===== src/rtl/osd_trigger_pulser.sv =====
// Multi-channel OSD trigger pulser with a global reset stretcher.
// Each trigger channel emits one fixed-width pulse per synchronised rising edge.
module osd_trigger_pulser #(
    parameter int unsigned       NUM_CH      = 4,
    parameter int unsigned       CNT_W       = 17,
    parameter int unsigned       PULSE_LEN   = 50000,
    parameter int unsigned       RST_LEN     = 65535,
    parameter logic [NUM_CH-1:0] RETRIG_MASK = '0,
    parameter int unsigned       RST_CH      = NUM_CH
) (
    input  logic                  clk_sys,
    input  logic                  reset,
    input  logic [NUM_CH-1:0]     trig_in,
    input  logic                  ext_rst_in,
    output logic [NUM_CH-1:0]     pulse_out,
    output logic [8*NUM_CH-1:0]   edge_cnt,
    output logic                  sys_rst,
    output logic                  sys_rst_n
);

    if (NUM_CH == 0 || NUM_CH > 16) begin : g_bad_num_ch
        $error("osd_trigger_pulser: NUM_CH must be 1..16");
    end
    if (PULSE_LEN == 0 || 64'(PULSE_LEN) > ((64'd1 << CNT_W) - 64'd1)) begin : g_bad_pulse_len
        $error("osd_trigger_pulser: PULSE_LEN must be 1..2^CNT_W-1");
    end
    if (RST_LEN == 0 || 64'(RST_LEN) > ((64'd1 << CNT_W) - 64'd1)) begin : g_bad_rst_len
        $error("osd_trigger_pulser: RST_LEN must be 1..2^CNT_W-1");
    end

    localparam logic [CNT_W-1:0] PULSE_LOAD = CNT_W'(PULSE_LEN - 1);
    localparam logic [CNT_W-1:0] RST_LOAD   = CNT_W'(RST_LEN - 1);

    typedef enum logic {
        CH_IDLE,
        CH_ACTIVE
    } ch_state_t;

    typedef enum logic [1:0] {
        RS_HOLD,
        RS_COUNT,
        RS_RUN
    } rs_state_t;

    // Sync chain presets to ones so a level already high at release is not an edge.
    logic [NUM_CH-1:0] s1, s2, s3;
    logic [NUM_CH-1:0] trig_edge;

    always_ff @(posedge clk_sys) begin
        if (reset) begin
            s1 <= '1;
            s2 <= '1;
            s3 <= '1;
        end else begin
            s1 <= trig_in;
            s2 <= s1;
            s3 <= s2;
        end
    end

    assign trig_edge = s2 & ~s3;

    for (genvar i = 0; i < NUM_CH; i++) begin : g_ch
        localparam bit RETRIG = RETRIG_MASK[i];

        ch_state_t        state_q, state_d;
        logic [CNT_W-1:0] cnt_q, cnt_d;
        logic [7:0]       ecnt_q, ecnt_d;
        logic             pulse_q;

        always_comb begin
            state_d = state_q;
            cnt_d   = cnt_q;
            ecnt_d  = ecnt_q;
            case (state_q)
                CH_IDLE: begin
                    cnt_d = '0;
                    if (trig_edge[i]) begin
                        state_d = CH_ACTIVE;
                        cnt_d   = PULSE_LOAD;
                        ecnt_d  = ecnt_q + 8'd1;
                    end
                end
                CH_ACTIVE: begin
                    if (RETRIG && trig_edge[i]) begin
                        cnt_d  = PULSE_LOAD;
                        ecnt_d = ecnt_q + 8'd1;
                    end else if (cnt_q == '0) begin
                        state_d = CH_IDLE;
                    end else begin
                        cnt_d = cnt_q - CNT_W'(1);
                    end
                end
                default: begin
                    state_d = CH_IDLE;
                    cnt_d   = '0;
                end
            endcase
        end

        // Output is a registered copy of the state, giving the edge-to-pulse latency of three clocks.
        always_ff @(posedge clk_sys) begin
            if (reset) begin
                state_q <= CH_IDLE;
                cnt_q   <= '0;
                ecnt_q  <= '0;
                pulse_q <= 1'b0;
            end else begin
                state_q <= state_d;
                cnt_q   <= cnt_d;
                ecnt_q  <= ecnt_d;
                pulse_q <= (state_q == CH_ACTIVE);
            end
        end

        assign pulse_out[i]         = pulse_q;
        assign edge_cnt[8*i +: 8]   = ecnt_q;
    end

    logic ers1, ers2;

    always_ff @(posedge clk_sys) begin
        if (reset) begin
            ers1 <= 1'b0;
            ers2 <= 1'b0;
        end else begin
            ers1 <= ext_rst_in;
            ers2 <= ers1;
        end
    end

    logic rst_fire;

    if (RST_CH < NUM_CH) begin : g_rst_ch
        logic pulse_prev;

        always_ff @(posedge clk_sys) begin
            if (reset) begin
                pulse_prev <= 1'b0;
            end else begin
                pulse_prev <= pulse_out[RST_CH];
            end
        end

        assign rst_fire = pulse_out[RST_CH] & ~pulse_prev;
    end else begin : g_no_rst_ch
        assign rst_fire = 1'b0;
    end

    rs_state_t        rs_q, rs_d;
    logic [CNT_W-1:0] rcnt_q, rcnt_d;
    logic             rst_cause;

    assign rst_cause = reset | ers2 | rst_fire;

    always_comb begin
        rs_d   = rs_q;
        rcnt_d = rcnt_q;
        if (rst_cause) begin
            rs_d   = RS_HOLD;
            rcnt_d = RST_LOAD;
        end else begin
            case (rs_q)
                RS_HOLD: begin
                    rs_d   = RS_COUNT;
                    rcnt_d = RST_LOAD;
                end
                RS_COUNT: begin
                    if (rcnt_q == '0) begin
                        rs_d = RS_RUN;
                    end else begin
                        rcnt_d = rcnt_q - CNT_W'(1);
                    end
                end
                RS_RUN: begin
                    rcnt_d = '0;
                end
                default: begin
                    rs_d   = RS_HOLD;
                    rcnt_d = RST_LOAD;
                end
            endcase
        end
    end

    // Both reset outputs are registered from the next state so they stay exact complements.
    always_ff @(posedge clk_sys) begin
        if (reset) begin
            rs_q      <= RS_HOLD;
            rcnt_q    <= CNT_W'(RST_LEN);
            sys_rst   <= 1'b1;
            sys_rst_n <= 1'b0;
        end else begin
            rs_q      <= rs_d;
            rcnt_q    <= rcnt_d;
            sys_rst   <= (rs_d != RS_RUN);
            sys_rst_n <= (rs_d == RS_RUN);
        end
    end

endmodule


===== config.mk =====
export PLATFORM = ihp-sg13g2
export DESIGN_NAME = osd_trigger_pulser
export DESIGN_NICKNAME = d
export VERILOG_FILES = /design/src/rtl/osd_trigger_pulser.sv
export SDC_FILE = /design/constraint.sdc
export NUM_CORES = 1
export LEC_CHECK = 0
export BUFFER_PORTS_ARGS = -buffer_cell sg13g2_buf_4
export CAP_MARGIN = 20
export CORE_ASPECT_RATIO = 1.1
export CORE_MARGIN = 20
export CORE_UTILIZATION = 60
export CTS_CLUSTER_SIZE = 6
export DETAILED_ROUTE_END_ITERATION = 12
export PLACE_DENSITY = 0.83
export SLEW_MARGIN = 25
export SYNTH_ARGS = -nofsm -noshare
export SYNTH_HDL_FRONTEND = slang
export SYNTH_SLANG_ARGS = --single-unit
export TNS_END_PERCENT = 50

===== constraint.sdc =====
create_clock -name clk_sys -period 2.7 [get_ports clk_sys]
set_input_delay 0.135 -clock clk_sys [delete_from_list [all_inputs] [get_ports clk_sys]]
set_output_delay 0.135 -clock clk_sys [all_outputs]
set_load 0.005 [all_outputs]

===== ihp-sg13g2_excerpts/config.mk =====
# From ihp-sg13g2/config.mk (excerpt)
# A value set with ?= is a default, which the design's own settings replace.
export DONT_USE_CELLS += \
sg13g2_lgcp_1 \
sg13g2_sighold \
sg13g2_slgcp_1 \
sg13g2_dfrbp_2
export CORE_MARGIN ?= 17.5
export PLACE_DENSITY ?= 0.65
export MIN_ROUTING_LAYER    ?= Metal2
export MAX_ROUTING_LAYER    ?= Metal5

===== ihp-sg13g2_excerpts/tech.lef =====
# From ihp-sg13g2/lef/sg13g2_tech.lef (excerpt)
LAYER Metal1
  TYPE ROUTING ;
  DIRECTION HORIZONTAL ;
  PITCH 0.42 ;
  WIDTH 0.16 ;
END Metal1
LAYER Metal2
  TYPE ROUTING ;
  DIRECTION VERTICAL ;
  PITCH 0.48 ;
  WIDTH 0.20 ;
END Metal2
LAYER Metal3
  TYPE ROUTING ;
  DIRECTION HORIZONTAL ;
  PITCH 0.42 ;
  WIDTH 0.20 ;
END Metal3
LAYER Metal4
  TYPE ROUTING ;
  DIRECTION VERTICAL ;
  PITCH 0.48 ;
  WIDTH 0.20 ;
END Metal4
LAYER Metal5
  TYPE ROUTING ;
  DIRECTION HORIZONTAL ;
  PITCH 0.42 ;
  WIDTH 0.20 ;
END Metal5
# From ihp-sg13g2/lef/sg13g2_stdcell.lef (excerpt)
SITE CoreSite
  CLASS CORE ;
  SIZE 0.48 BY 3.78 ;
END CoreSite

===== ihp-sg13g2_excerpts/setRC.tcl =====
# From ihp-sg13g2/setRC.tcl (excerpt)
# kohm/um and pF/um, for estimates until the routed wires are extracted.
set_layer_rc -layer Metal2 -resistance 2.53519E-03 -capacitance 1.69121E-04
set_layer_rc -layer Metal3 -resistance 1.54329E-03 -capacitance 1.82832E-04
set_layer_rc -layer Metal4 -resistance 6.31424E-04 -capacitance 1.66454E-04
set_layer_rc -layer Metal5 -resistance 6.84051E-04 -capacitance 8.57431E-05
set_wire_rc -signal -resistance 2.07259E-03 -capacitance 1.73072E-04
set_wire_rc -clock -resistance 2.48603E-03 -capacitance 1.44812E-04

===== ihp-sg13g2_excerpts/cells.lib =====
/* Parts of the Liberty data used for synthesis and timing (excerpt, values as in the source). It
   holds, for a selection of cell families, the type with the most total area after synthesis (run
   1). It also covers part of the worst setup path after synthesis (run 1). Delay tables are given
   for some arcs of that path. The other tables are samples, cut to their first index points. Other
   cells, attributes and tables are omitted. */
/* ihp-sg13g2/lib/sg13g2_stdcell_typ_1p20V_25C.lib */
library (sg13g2_stdcell_typ_1p20V_25C) {
  delay_model : table_lookup;
  capacitive_load_unit (1,pf);
  leakage_power_unit : "1pW";
  time_unit : "1ns";
  voltage_unit : "1V";
  nom_temperature : 25;
  nom_voltage : 1.2;
  operating_conditions (sg13g2_stdcell_typ_1p20V_25C) {
    process : 1;
    temperature : 25;
    voltage : 1.2;
  }
  lu_table_template (TIMING_DELAY_7x7ds1) {
    variable_1 : input_net_transition;
    variable_2 : total_output_net_capacitance;
  }
  power_lut_template (passive_POWER_7x1ds1) {
    variable_1 : input_transition_time;
  }
  cell (sg13g2_a21oi_1) {
    area : 9.072;
    cell_leakage_power : 114.477;
    pin (Y) {
      direction : "output";
      function : "!((A1*A2)+B1)";
    }
    pin (A1) {
      direction : "input";
      capacitance : 0.00301392;
    }
    pin (A2) {
      direction : "input";
      capacitance : 0.00304949;
    }
    pin (B1) {
      direction : "input";
      capacitance : 0.00287829;
    }
  }
  cell (sg13g2_buf_4) {
    area : 14.5152;
    pin (X) {
      direction : "output";
      function : "A";
      timing () {
        related_pin : "A";
        timing_sense : positive_unate;
        timing_type : combinational;
        cell_fall (TIMING_DELAY_7x7ds1) {
          index_1 ("0.0186, 0.0966, 0.174, 0.3294, 0.6408, 1.263, 2.5074");
          index_2 ("0.001, 0.0936, 0.156, 0.2592, 0.432, 0.72, 1.2");
          values ( \
            "0.0624446, 0.126646, 0.162059, 0.219971, 0.3164, 0.47678, 0.744084", \
            "0.0998451, 0.165055, 0.200625, 0.258456, 0.354944, 0.515315, 0.782426", \
            "0.124525, 0.191821, 0.227359, 0.285247, 0.381483, 0.541902, 0.809068", \
            "0.159644, 0.231784, 0.267445, 0.325087, 0.421314, 0.581694, 0.848629", \
            "0.206049, 0.287523, 0.324136, 0.381138, 0.476863, 0.636349, 0.903047", \
            "0.260422, 0.356317, 0.393672, 0.451581, 0.546171, 0.704788, 0.970741", \
            "0.316414, 0.433542, 0.476436, 0.536923, 0.632485, 0.792146, 1.05667" \
          );
        }
      }
    }
    pin (A) {
      direction : "input";
      capacitance : 0.00370215;
    }
  }
  cell (sg13g2_dfrbpq_1) {
    area : 48.9888;
    cell_leakage_power : 510.516;
    pin (Q) {
      direction : "output";
      function : "IQ";
    }
    pin (CLK) {
      direction : "input";
      capacitance : 0.00276968;
      internal_power () {
        rise_power (passive_POWER_7x1ds1) {
          index_1 ("0.0186, 0.0966, 0.174");
          values ( \
            "0.0110468, 0.0106605, 0.0106869" \
          );
        }
      }
    }
    pin (D) {
      direction : "input";
      capacitance : 0.00141962;
    }
    pin (RESET_B) {
      direction : "input";
      capacitance : 0.00508666;
    }
    ff (IQ,IQN) {
      clear : "RESET_B'";
      clocked_on : "CLK";
      next_state : "D";
    }
  }
  cell (sg13g2_nand3_1) {
    area : 9.072;
    pin (Y) {
      direction : "output";
      function : "!(A*B*C)";
      timing () {
        related_pin : "A";
        timing_sense : negative_unate;
        timing_type : combinational;
        cell_fall (TIMING_DELAY_7x7ds1) {
          index_1 ("0.0186, 0.0966, 0.174, 0.3294, 0.6408, 1.263, 2.5074");
          index_2 ("0.001, 0.0234, 0.039, 0.0648, 0.108, 0.18, 0.3");
          values ( \
            "0.0439296, 0.180243, 0.273306, 0.426913, 0.684112, 1.11264, 1.82685", \
            "0.0694206, 0.217081, 0.310674, 0.464647, 0.722055, 1.15111, 1.86538", \
            "0.0856332, 0.252329, 0.347774, 0.502035, 0.759518, 1.18809, 1.90242", \
            "0.108146, 0.311207, 0.416124, 0.575859, 0.834069, 1.2623, 1.97746", \
            "0.140848, 0.401689, 0.527262, 0.708536, 0.98259, 1.41476, 2.12781", \
            "0.187646, 0.531913, 0.692326, 0.915855, 1.23504, 1.70455, 2.43509", \
            "0.254861, 0.712685, 0.926169, 1.21319, 1.61689, 2.17871, 2.99382" \
          );
        }
      }
    }
    pin (A) {
      direction : "input";
      capacitance : 0.00287977;
    }
    pin (B) {
      direction : "input";
      capacitance : 0.00300949;
    }
    pin (C) {
      direction : "input";
      capacitance : 0.00297917;
    }
  }
  cell (sg13g2_nor2_1) {
    area : 7.2576;
    cell_leakage_power : 82.9235;
    pin (Y) {
      direction : "output";
      function : "!(A+B)";
    }
    pin (A) {
      direction : "input";
      capacitance : 0.00304068;
    }
    pin (B) {
      direction : "input";
      capacitance : 0.00291906;
    }
  }
  cell (sg13g2_o21ai_1) {
    area : 9.072;
    cell_leakage_power : 126.64;
    pin (Y) {
      direction : "output";
      function : "!((A1+A2)*B1)";
    }
    pin (A1) {
      direction : "input";
      capacitance : 0.00337155;
    }
    pin (A2) {
      direction : "input";
      capacitance : 0.0033406;
    }
    pin (B1) {
      direction : "input";
      capacitance : 0.00320963;
    }
  }
  cell (sg13g2_xnor2_1) {
    area : 14.5152;
    cell_leakage_power : 194.767;
    pin (Y) {
      direction : "output";
      function : "!(A^B)";
    }
    pin (A) {
      direction : "input";
      capacitance : 0.00562179;
    }
    pin (B) {
      direction : "input";
      capacitance : 0.00508831;
    }
  }
}

-- The excerpt's cells in the synthesized netlist (run 1)
- instances and area (cell type ; number ; area of all instances (um2)):
    dfrbpq_1 ; 142 ; 6956.4
    xnor2_1 ; 46 ; 667.7
    nor2_1 ; 70 ; 508.0
    a21oi_1 ; 49 ; 444.5
    o21ai_1 ; 35 ; 317.5
    nand3_1 ; 12 ; 108.9
    buf_4 ; 2 ; 29.0
    other types (28) ; 263 ; 2719.7
    total ; 619 ; 11751.8

-- Slew, load and delay along the worst setup path after synthesis (run 1)
Ideal clock, no wire load.
- kind: reg-to-reg
- launch clock arrival: 0.0000 ns
- arcs (cell type ; pins ; edge in and out ; slew at the input (ns) ; fanout ; load (pF) ; arc delay (ns) ; output arrival (ns)):
    dfrbpq_1 ; CLK->Q ; rise->fall ; 0.0000 ; 5 ; 0.0209 ; 0.1940 ; 0.1940
    nor4_2 ; A->Y ; fall->rise ; 0.0715 ; 4 ; 0.0132 ; 0.2021 ; 0.3961
    nand3_1 ; A->Y ; rise->fall ; 0.1729 ; 1 ; 0.0036 ; 0.1043 ; 0.5004
    buf_4 ; A->X ; fall->fall ; 0.0800 ; 9 ; 0.0284 ; 0.1112 ; 0.6116
    or4_1 ; C->X ; fall->fall ; 0.0381 ; 2 ; 0.0072 ; 0.1967 ; 0.8083
    mux2_1 ; S->X ; fall->fall ; 0.0556 ; 1 ; 0.0032 ; 0.1290 ; 0.9373
    o21ai_1 ; A2->Y ; fall->rise ; 0.0360 ; 1 ; 0.0014 ; 0.0680 ; 1.0053
- arrival time: 1.0053 ns
- data required time: 2.5733 ns
- slack: 1.5680 ns

==> results by group, run 1 <==
Setup path
  – CP Capture Type: register
  – Worst Setup Start Kind: register
  – Worst Reg-to-Reg Cells: 5
  – Critical path class: register to register
  – Endpoint required time on the critical path: 2.95 ns
  – Crit path max fanout: 7
  – Data arrival time of the worst path: 1.76 ns

Timing
  – Worst slew slack as a fraction of its limit: 85.3%
  – Highest achievable clock rate: 660 MHz
  – Slew at the pin with the worst max-slew slack: 0.369 ns
  – Max-fanout violation count: 1
  – Clock skew: 0.00613 ns
  – Final worst path period need: 1.51 ns
  – Fin. Hold Viols: 0
  – Portion of the clock cycle consumed by the worst path in the final layout: 56.1%
  – Final setup viols: 0
  – Max-slew violation count: 0
  – Setup repair after global routing missed its margin: no
  – Final Worst Setup Slack: 1.19 ns
  – Setup TNS: 0 ns

CTS
  – Buffer count from post-CTS setup fixing: 0
  – TritonCTS clock tree: done
  – Clock tree root buffer cell: sg13g2_buf_8
  – Max Buffers Root-to-Sink: 3
  – CTS Buf Count: 49
  – Clock insertion delay at the later pin of the skew report: 0.37 ns
  – Number of clock sinks: 142
  – Clock slew seen by the registers of the worst setup and hold paths: 0.02 ns
  – H-Tree Level Count: 5

Floorplanning
  – Cell row count: 38
  – Number of well taps: 0
  – Core Region: 19100 sq um
  – Initial Utilization: 61.5%
  – Die ar.: 32400 sq um
  – Die Width: 173 um
  – Vertical die dimension: 187 um
  – Number of I/O pins: 45

Yosys
  – Cell with the most instances after synthesis: sg13g2_dfrbpq_1
  – Share of the synthesized area in the top cell type: 59.2%
  – Distinct cells, synth: 35
  – Number of cells produced by synthesis: 619
  – Mean cell area of the mapped netlist: 19.0 sq um
  – Most common flop cell mapped by yosys: sg13g2_dfrbpq_1
  – Post-synthesis register bit count: 142
  – Most frequent cells after synthesis: 142 x sg13g2_dfrbpq_1, 70 x sg13g2_nor2_1, 49 x sg13g2_a21oi_1
  – Synth area leaders: sg13g2_dfrbpq_1 59%, sg13g2_xnor2_1 5.7%, sg13g2_xor2_1 4.4%
  – Largest area contributor in the synthesized netlist: sg13g2_dfrbpq_1
  – YS warnings: 1
  – Cell Area, Synth: 11800 sq um
  – Fraction of the yosys area taken by sequential cells: 59.2%

Finish
  – Area overhead of the layout relative to synthesis: 27.2%
  – Diode insertion count for antenna repair: 0
  – Net count reported at finish: 859
  – FILL cells: 709
  – Fraction of layout cells with a size suffix above 1: 12.6%
  – Utilization after layout: 78.3%

Route
  – Initial DRC Count: 234
  – Remaining design rule violation count: 0
  – Antenna violation net count after detailed routing: 0
  – Routed wirelength normalized by instance count: 22.1 um
  – Total detailed-routing wirelength: 19100 um
  – Detailed Routing Iterations Pass 1: 4
  – Avg Vias per Cell: 5.48
  – Total via count in the routed design: 4732

Global routing
  – Vias in the first global route: 4902
  – Pin count of the biggest net entering global routing: 17
  – Antenna violations before repair: 0
  – Tot GR Track Use: 8.32%
  – Overall overflow remaining after global route: 0
  – Wire length of the first global-routing pass: 31300 um

Hold path
  – Worst Hold Depth: 1
  – Type of the worst min-delay path: register to register

Place
  – Port Buffer Count: 44
  – Worst Setup Slack post-DPL: 1.26 ns
  – Weighted congestion at the end of routability-driven global placement: 0.520
  – Half-perimeter wire length after detailed placement: 13000 um

Pwr
  – Power density normalized to cell area: 379 nW/um^2
  – Static leakage: 380 nW
  – Largest voltage drop on the vdd net: 3880 uV

Status
  – Result of the run: finished, violations left
  – Violated checks: max-fanout violations

Job
  – Number of violations of the max-capacitance limit: 0
placed cells by master, fill, tap and decap left out, drive strengths merged, types with 23 or more instances in the layout:
cell type  Yosys  layout
nand2         36      36
dfrbpq       142     142
tiehi          1     142
xnor2         46      46
buf           28     112
o21ai         35      35
a21oi         49      49
nor3          27      27
nor2          70      70
inv           24      38
nor4          23      23
xor2          36      36
timing repair:
action / 4_1_cts / 5_1_grt
resized for setup: 0 / 0
hold endpoints to repair: 8 / 0
hold buffers: 6 / 0
sequential cells by signal, indices dropped and copies added (netlist names):
register and flops:
g_ch.cnt_q 68, g_ch.ecnt_q 32, rcnt_q 17, g_ch.pulse_q 4, g_ch.state_q 4, s1 4
s2 4, s3 4, ers1 1, ers2 1, rs_q 1, sys_rst 1
sys_rst_n 1
per-layer routing:
metal | global-route usage (%) | up-vias | wire (um)
Metal5 | 0 | - | 0
Metal4 | 0.0434 | 0 | 472
Metal3 | 10.3 | 88 | 6650
Metal2 | 25.1 | 2118 | 11900
Metal1 | - | 2526 | -
per-stage QoR:
step / hold slack [ns] / cells / instance area, sq um / total power [mW]
finish: 0.281 / 864 / 15000 / 5.67
global route: 0.289 / 864 / 15000 / 5.82
CTS: 0.279 / 864 / 15000 / 5.68
detailed placement: 0.275 / 795 / 13300 / 3.14
global placement: 0.268 / 795 / 13300 / 3.13
floorplan: 0.225 / 760 / 12800 / 3.10
area by class of cell:
type | count | area [sq um] | area share (%)
flip-flops and latches | 142 | 6960 | 46.5
multi-input cells | 424 | 4380 | 29.3
clock buffers | 49 | 1500 | 10.1
tie cells | 142 | 1030 | 6.89
repair buffers | 69 | 875 | 5.85
inverters | 24 | 131 | 0.874
clock inverters | 14 | 76.2 | 0.510
path summary, 6_finish.rpt:
path	start	end	slack, ns
max	g_ch[2].cnt_q[0]$_SDFFE_PP0P_	g_ch[2].cnt_q[13]$_SDFFE_PP0P_	1.19
min	ers1$_SDFF_PP0_	ers2$_SDFF_PP0_	0.28
max reg2reg	g_ch[2].cnt_q[0]$_SDFFE_PP0P_	g_ch[2].cnt_q[13]$_SDFFE_PP0P_	1.19
min reg2reg	ers1$_SDFF_PP0_	ers2$_SDFF_PP0_	0.28
kinds of logic (layout without fill, tap and decap cells):
kind of cell / Yosys count / in the layout / synth area share (%)
simple gates: 251 / 251 / 19.8
flops: 142 / 142 / 59.2
compound gates: 89 / 89 / 7.04
xor+xnor: 82 / 82 / 10.1
buf+inv: 52 / 156 / 3.47
mux: 2 / 2 / 0.309
other cells: 1 / 142 / 0.0618
power breakdown:
part | total, mW | switching [mW] | internal, mW
logic | 0.264 | 0.154 | 0.110
registers | 2.87 | 0.0245 | 2.85
clock network | 2.53 | 0.761 | 1.77
worst max-delay path: stages (launching register included):
cell             delay [ns]
sg13g2_dfrbpq_1        0.22
sg13g2_nor4_2          0.27
sg13g2_nand3_1         0.35
sg13g2_nor4_1          0.30
sg13g2_xnor2_1         0.20
sg13g2_nor2_1          0.06
(Power assumes the default switching activity.)
==> run 2: changes to the inputs <==
Settings changed: ABC_AREA set to 1, CORE_UTILIZATION 60 to 54, PLACE_DENSITY 0.83 to 0.78.
Clock period 2.7 ns to 1.23 ns, I/O delays scaled along.
==> run 2 against run 1 <==
Against the previous run:
- critical path type unchanged
- largest power group unchanged
- area after synthesis increased by 2.4%
- sequential cell count is the same
- sequential share of layout area down 6.8 points
- first-iteration DRC count grew 78%
- the flow finishes with violations (max-fanout violations, negative setup slack)
- clock power rose by 120%
- die area grew 11%
==> results by group, run 2 <==
Status
  – Result of the run: finished, violations left
  – Violated checks: max-fanout violations, negative setup slack

Floorplanning
  – Number of I/O pins: 45
  – Vertical die dimension: 197 um
  – Die Width: 182 um
  – Cell row count: 40
  – Core Region: 21500 sq um
  – Die ar.: 35900 sq um
  – Number of well taps: 0
  – Initial Utilization: 56.0%

Finish
  – Diode insertion count for antenna repair: 0
  – Leading cell type in the layout, fill and taps excluded: sg13g2_buf_1
  – Regs by FF count: g_ch.cnt_q (68), g_ch.ecnt_q (32), rcnt_q (17)
  – Utilization after layout: 81.7%
  – Net count reported at finish: 1220
  – Multi-input combinational cell area: 4680 sq um
  – FILL cells: 715
  – Area overhead of the layout relative to synthesis: 45.8%
  – Design Area, Final: 17600 sq um
  – Fraction of layout cells with a size suffix above 1: 19.9%
  – Fin cells: 1225
  – Commonest non-fill, non-tap cells in the layout: 242 x sg13g2_buf_1, 142 x sg13g2_tiehi, 133 x sg13g2_dfrbpq_1
  – Largest reg by FF count: g_ch.cnt_q
  – Max reg flops: 68
  – FF/Latch Area: 6970 sq um

Place
  – Weighted congestion at the end of routability-driven global placement: 0.514
  – Placed instance area: 14700 sq um
  – Placed insts: 1052
  – Half-perimeter wire length after detailed placement: 14700 um
  – Worst Setup Slack post-DPL: -0.347 ns
  – Port Buffer Count: 44

Yosys
  – Cell with the most instances after synthesis: sg13g2_dfrbpq_1
  – Most common flop cell mapped by yosys: sg13g2_dfrbpq_1
  – Synth area leaders: sg13g2_dfrbpq_1 58%, sg13g2_nand2_1 5.9%, sg13g2_nor3_1 5.3%
  – Fraction of the yosys area taken by sequential cells: 57.8%
  – Largest area contributor in the synthesized netlist: sg13g2_dfrbpq_1
  – Mean cell area of the mapped netlist: 16.4 sq um
  – Post-synthesis register bit count: 142
  – Cell Area, Synth: 12000 sq um
  – Distinct cells, synth: 30
  – YS warnings: 1
  – Number of cells produced by synthesis: 733
  – Most frequent cells after synthesis: 142 x sg13g2_dfrbpq_1, 98 x sg13g2_nand2_1, 91 x sg13g2_inv_1
  – Share of the synthesized area in the top cell type: 57.8%

Setup path
  – Cell type with the highest occurrence count on the critical path: sg13g2_buf_1
  – Top cell family by delay on the critical path: buffers and inverters
  – CP Capture Type: register
  – Delay of the slowest cell on the worst path: 0.19 ns
  – Cell depth of the worst setup path: 19
  – Worst path cell trace: nor2_2, buf_1, buf_1, buf_1, buf_1, buf_1, buf_1, buf_1, buf_1, buf_1, buf_1, buf_1, buf_1, buf_1, buf_1, buf_1, xnor2_1, a21oi_1, nor3_1
  – Master of the slowest instance on the critical path: sg13g2_dfrbpq_2
  – Worst Setup Start Kind: register
  – Endpoint required time on the critical path: 1.46 ns
  – Data arrival time of the worst path: 2.09 ns
  – Critical path class: register to register
  – Combined buffer and inverter count along the critical path: 15
  – Crit path max fanout: 2
  – Worst Reg-to-Reg Cells: 19

Timing
  – Clock skew: 0.00622 ns
  – Max-fanout violation count: 1
  – Min Hold Slack: 0.235 ns
  – Worst slew slack as a fraction of its limit: 86.3%
  – Slew at the pin with the worst max-slew slack: 0.342 ns
  – Highest achievable clock rate: 538 MHz
  – Setup TNS: -37.41 ns
  – Max-slew violation count: 0
  – Final Worst Setup Slack: -0.629 ns
  – Fin. Hold Viols: 0
  – Final setup viols: 99
  – Portion of the clock cycle consumed by the worst path in the final layout: 151%
  – Final worst path period need: 1.86 ns
  – Setup repair after global routing missed its margin: yes

Global routing
  – Overall overflow remaining after global route: 0
  – Wire length of the first global-routing pass: 39700 um
  – Antenna violations before repair: 0
  – Tot GR Track Use: 9.42%
  – Vias in the first global route: 6246
  – Pin count of the biggest net entering global routing: 17

Pwr
  – Power density normalized to cell area: 733 nW/um^2
  – Final Power: 12.9 mW
  – Static leakage: 404 nW
  – Largest voltage drop on the vdd net: 15200 uV

CTS
  – Clock insertion delay at the later pin of the skew report: 0.37 ns
  – CTS Buf Count: 49
  – Clock tree root buffer cell: sg13g2_buf_8
  – Clock slew seen by the registers of the worst setup and hold paths: 0.03 ns
  – TritonCTS clock tree: done
  – H-Tree Level Count: 5
  – Number of clock sinks: 142
  – Max Buffers Root-to-Sink: 3

Job
  – Number of violations of the max-capacitance limit: 0

Hold path
  – Worst Hold Depth: 3
  – Type of the worst min-delay path: primary input to register

Route
  – Total via count in the routed design: 6600
  – Total detailed-routing wirelength: 27500 um
  – Metal4 routed wirelength: 2250 um
  – Length of routed wiring on Metal2: 15400 um
  – Routed wirelength normalized by instance count: 22.4 um
  – Metal3 routed wirelength: 9780 um
  – Antenna violation net count after detailed routing: 0
  – Initial DRC Count: 417
  – Remaining design rule violation count: 0
  – Detailed Routing Iterations Pass 1: 5
  – Avg Vias per Cell: 5.39
-- run 2: cell types whose count changed in the layout (fill, tap and decap cells not counted), sizes merged, moves of 28 or more --
| cell | delta |
|---|---|
| nand2 | +70 |
| a21oi | -30 |
| inv | +68 |
| xnor2 | -38 |
| nor3 | +54 |
| xor2 | -28 |
| buf | +244 |
| nand3 | +50 |
-- run 2: logic make-up (layout without fill, tap and decap cells) --
| logic type | Yosys count | count (layout) | synth area share, % |
|---|---|---|---|
| and+or+nand+nor | 401 | 401 | 29.8 |
| DFF | 142 | 142 | 57.8 |
| buffers and inverters | 117 | 468 | 5.97 |
| AOI/OAI and AO/OA | 56 | 56 | 4.51 |
| xor gates and xnor gates | 16 | 16 | 1.93 |
| other | 1 | 142 | 0.0603 |
-- run 2: path summary, 6_finish.rpt --
path                                       from                            end  slack (ns)
setup / recovery  g_ch[3].cnt_q[1]$_SDFFE_PP0P_  g_ch[3].cnt_q[2]$_SDFFE_PP0P_       -0.63
hold / removal                       trig_in[2]               s1[2]$_SDFF_PP1_        0.23
setup reg to reg  g_ch[3].cnt_q[1]$_SDFFE_PP0P_  g_ch[3].cnt_q[2]$_SDFFE_PP0P_       -0.63
hold reg to reg                s1[2]$_SDFF_PP1_               s2[2]$_SDFF_PP1_        0.27
-- run 2: report_power, final --
group	internal, mW	switching [mW]
registers	6.26	0.0357
clock network	3.89	1.71
logic	0.399	0.577
-- run 2: worst min-delay path, delay by kind of cell --
family                 cells  cell delay (ns)
buffers and inverters      2             0.44
AND/OR/NAND/NOR            1             0.07
-- run 2: repair_timing --
item	in CTS	in global routing
setup endpoints to repair	101	104
setup buffers	99	22
resized for setup	34	54
hold endpoints to repair	9	0
hold buffers	6	0
pin swaps	15	27
-- run 2: final cells by class --
class	instances	share of cell area, %
sequential	142	39.7
multi-input combinational	473	26.7
timing repair buffer	313	15.7
clock buffer	49	8.57
tie	142	5.87
inverter	92	3.06
clock inverter	14	0.434
-- run 2: metal layers --
layer	vias to the layer above	GRT usage (%)	part of all wire [%]
Metal1	3318	-	-
Metal2	2962	26.6	56
Metal3	309	12.1	36
Metal4	11	0.799	8.2
Metal5	-	0	0.24
==> run 3: changes to the inputs <==
Settings changed: REMOVE_ABC_BUFFERS set to 1.
==> run 3 against run 2 <==
Against the previous run:
- the run still ends with max-fanout violations, negative setup slack unresolved
- wire length down 3.5%
- setup slack better by 0.12 ns
- final cell count up 2.0%
- core utilization up 1.0 points
- clock power about the same
- largest power group unchanged
- power down 0.11%
- design area up 1.3%
- first-iteration DRC count down 17%
- sequential power about the same
- critical endpoint is now g_ch[0].cnt_q[1]$_SDFFE_PP0P_
- non-clock buffer count up 25
- hold slack worse by 0.0047 ns
- sequential share of layout area down 0.53 points
==> results by group, run 3 (synthesized netlist as in run 2, its figures left out) <==
Status
  – Result of the run: finished, violations left
  – Violated checks: max-fanout violations, negative setup slack

Timing
  – Max-slew violation count: 0
  – Setup repair after global routing missed its margin: yes
  – Clock skew: 0.00731 ns
  – Final worst path period need: 1.74 ns
  – Worst slew slack as a fraction of its limit: 90.2%
  – Min Hold Slack: 0.230 ns
  – Portion of the clock cycle consumed by the worst path in the final layout: 141%
  – Slew at the pin with the worst max-slew slack: 0.246 ns
  – Final Worst Setup Slack: -0.507 ns
  – Final setup viols: 96
  – Fin. Hold Viols: 0
  – Highest achievable clock rate: 576 MHz
  – Max-fanout violation count: 1
  – Setup TNS: -34.58 ns

Route
  – Antenna violation net count after detailed routing: 0
  – Total via count in the routed design: 6623
  – Remaining design rule violation count: 0
  – Initial DRC Count: 347
  – Total detailed-routing wirelength: 26500 um
  – Avg Vias per Cell: 5.30
  – Detailed Routing Iterations Pass 1: 5
  – Routed wirelength normalized by instance count: 21.2 um

Finish
  – Area overhead of the layout relative to synthesis: 47.6%
  – Design Area, Final: 17800 sq um
  – Leading cell type in the layout, fill and taps excluded: sg13g2_buf_1
  – Fraction of layout cells with a size suffix above 1: 19.8%
  – Diode insertion count for antenna repair: 0
  – Largest reg by FF count: g_ch.cnt_q
  – Net count reported at finish: 1245
  – Regs by FF count: g_ch.cnt_q (68), g_ch.ecnt_q (32), rcnt_q (17)
  – Utilization after layout: 82.7%
  – Commonest non-fill, non-tap cells in the layout: 261 x sg13g2_buf_1, 142 x sg13g2_tiehi, 136 x sg13g2_dfrbpq_1
  – Max reg flops: 68

Pwr
  – Static leakage: 391 nW
  – Switching share of total power: 17.8%
  – Share of power burned in registers: 49.0%
  – Clock network power share: 43.3%
  – Cell-internal power: 10.6 mW
  – Switching power total: 2.28 mW
  – Final Power: 12.9 mW
  – Power density normalized to cell area: 723 nW/um^2
  – Part of the total power dissipated in combinational logic: 7.7%
  – Largest voltage drop on the vdd net: 34200 uV

Setup path
  – Worst Setup Start Kind: register
  – Origin of the critical flop-to-flop path: g_ch[0].cnt_q[1]$_SDFFE_PP0P_
  – Critical register-to-register path endpoint: g_ch[0].cnt_q[1]$_SDFFE_PP0P_
  – Crit path max fanout: 8
  – Internal reg-to-reg setup slack: -0.51 ns
  – Data arrival time of the worst path: 1.98 ns
  – Endpoint required time on the critical path: 1.48 ns
  – Critical path class: register to register
  – Worst Reg-to-Reg Cells: 15
  – CP Capture Type: register

Floorplanning
  – Initial Utilization: 56.0%
  – Vertical die dimension: 197 um
  – Number of I/O pins: 45
  – Die ar.: 35900 sq um
  – Number of well taps: 0
  – Cell row count: 40
  – Die Width: 182 um
  – Core Region: 21500 sq um

Global routing
  – Antenna violations before repair: 0
  – Vias in the first global route: 6350
  – Tot GR Track Use: 9.46%
  – Wire length of the first global-routing pass: 39700 um
  – Overall overflow remaining after global route: 0
  – Pin count of the biggest net entering global routing: 17

CTS
  – H-Tree Level Count: 5
  – TritonCTS clock tree: done
  – Clock insertion delay at the later pin of the skew report: 0.37 ns
  – Clock slew seen by the registers of the worst setup and hold paths: 0.02 ns
  – Clock tree root buffer cell: sg13g2_buf_8
  – Max Buffers Root-to-Sink: 3
  – CTS Buf Count: 49
  – Number of clock sinks: 142

Place
  – Weighted congestion at the end of routability-driven global placement: 0.526
  – Half-perimeter wire length after detailed placement: 14800 um
  – Placed instance area: 14800 sq um
  – Port Buffer Count: 44

Hold path
  – Worst Hold Depth: 3
  – Type of the worst min-delay path: primary input to register
  – Min-delay src: ext_rst_in
  – Hold Path End: ers1$_SDFF_PP0_

Job
  – Number of violations of the max-capacitance limit: 0
## run 3: area by class of cell
| type | count | area [sq um] |
|---|---|---|
| sequential | 142 | 6970 |
| multi-input combinational | 473 | 4680 |
| fill | 713 | 3710 |
| timing repair buffer | 338 | 2970 |
| clock buffer | 49 | 1500 |
| tie | 142 | 1030 |
| inverter | 92 | 543 |
| clock inverter | 14 | 76.2 |
## run 3: per-layer routing
layer   vias up  GRT usage, %  routed length (um)
Metal5        -             0                  35
Metal4        8         0.998                2060
Metal3      301          12.5                9610
Metal2     2936          26.1               14800
Metal1     3378             -                   -
## run 3: stage by stage
stage               worst slack, ns  instances
finish                       -0.507       1250
global route                 -0.614       1250
CTS                          -0.341       1251
detailed placement           -0.324       1060
global placement             -0.312       1060
floorplan                    -0.609        849
## run 3: worst max path at each step
stage / to / depth (start not counted) / slack [ns] / startpoint
6_report: g_ch[0].cnt_q[1]$_SDFFE_PP0P_ / 15 / -0.51 / g_ch[0].cnt_q[1]$_SDFFE_PP0P_
5_1_grt: g_ch[3].cnt_q[8]$_SDFFE_PP0P_ / 15 / -0.61 / g_ch[3].cnt_q[0]$_SDFFE_PP0P_
4_1_cts: g_ch[3].cnt_q[10]$_SDFFE_PP0P_ / 15 / -0.34 / g_ch[3].cnt_q[1]$_SDFFE_PP0P_
3_5_place_dp: g_ch[1].cnt_q[15]$_SDFFE_PP0P_ / 15 / -0.32 / g_ch[1].cnt_q[0]$_SDFFE_PP0P_
3_3_place_gp: g_ch[1].cnt_q[15]$_SDFFE_PP0P_ / 15 / -0.31 / g_ch[1].cnt_q[0]$_SDFFE_PP0P_
2_1_floorplan: rcnt_q[15]$_SDFFE_PP1P_ / 10 / -0.61 / rcnt_q[0]$_SDFFE_PP1P_
## run 3: power by group through the flow
stage / Combinational [mW] / Clock [mW] / Sequential, mW
after global placement: 0.647 / 0 / 6.33
after CTS: 0.870 / 5.58 / 6.29
after floorplan: 0.397 / 0 / 6.33
after detailed placement: 0.662 / 0 / 6.33
after global routing: 1.09 / 5.83 / 6.29
final: 0.993 / 5.57 / 6.29
## run 3: critical path: stages, from the launching register on
cell and delay [ns]:
sg13g2_dfrbpq_2 0.19, sg13g2_nor2_2 0.09, sg13g2_nand2b_2 0.09, sg13g2_nor2_2 0.08, sg13g2_nand2_2 0.07, sg13g2_nor2_2 0.06
sg13g2_nand2_2 0.06, sg13g2_nor2_2 0.06, sg13g2_nand3_1 0.13, sg13g2_nor3_2 0.12, sg13g2_nand3_1 0.19, sg13g2_nor2_2 0.11
sg13g2_nand3b_1 0.14, sg13g2_nand3_1 0.09, sg13g2_buf_8 0.11, sg13g2_nor2b_1 0.05
## run 3: repair_timing
item / 4_1_cts / 5_1_grt
gates resized for setup: 38 / 61
setup buffers: 122 / 13
hold endpoints to repair: 10 / 0
endpoints found under the setup margin: 102 / 106
hold buffers: 6 / 0
pin swaps: 15 / 21
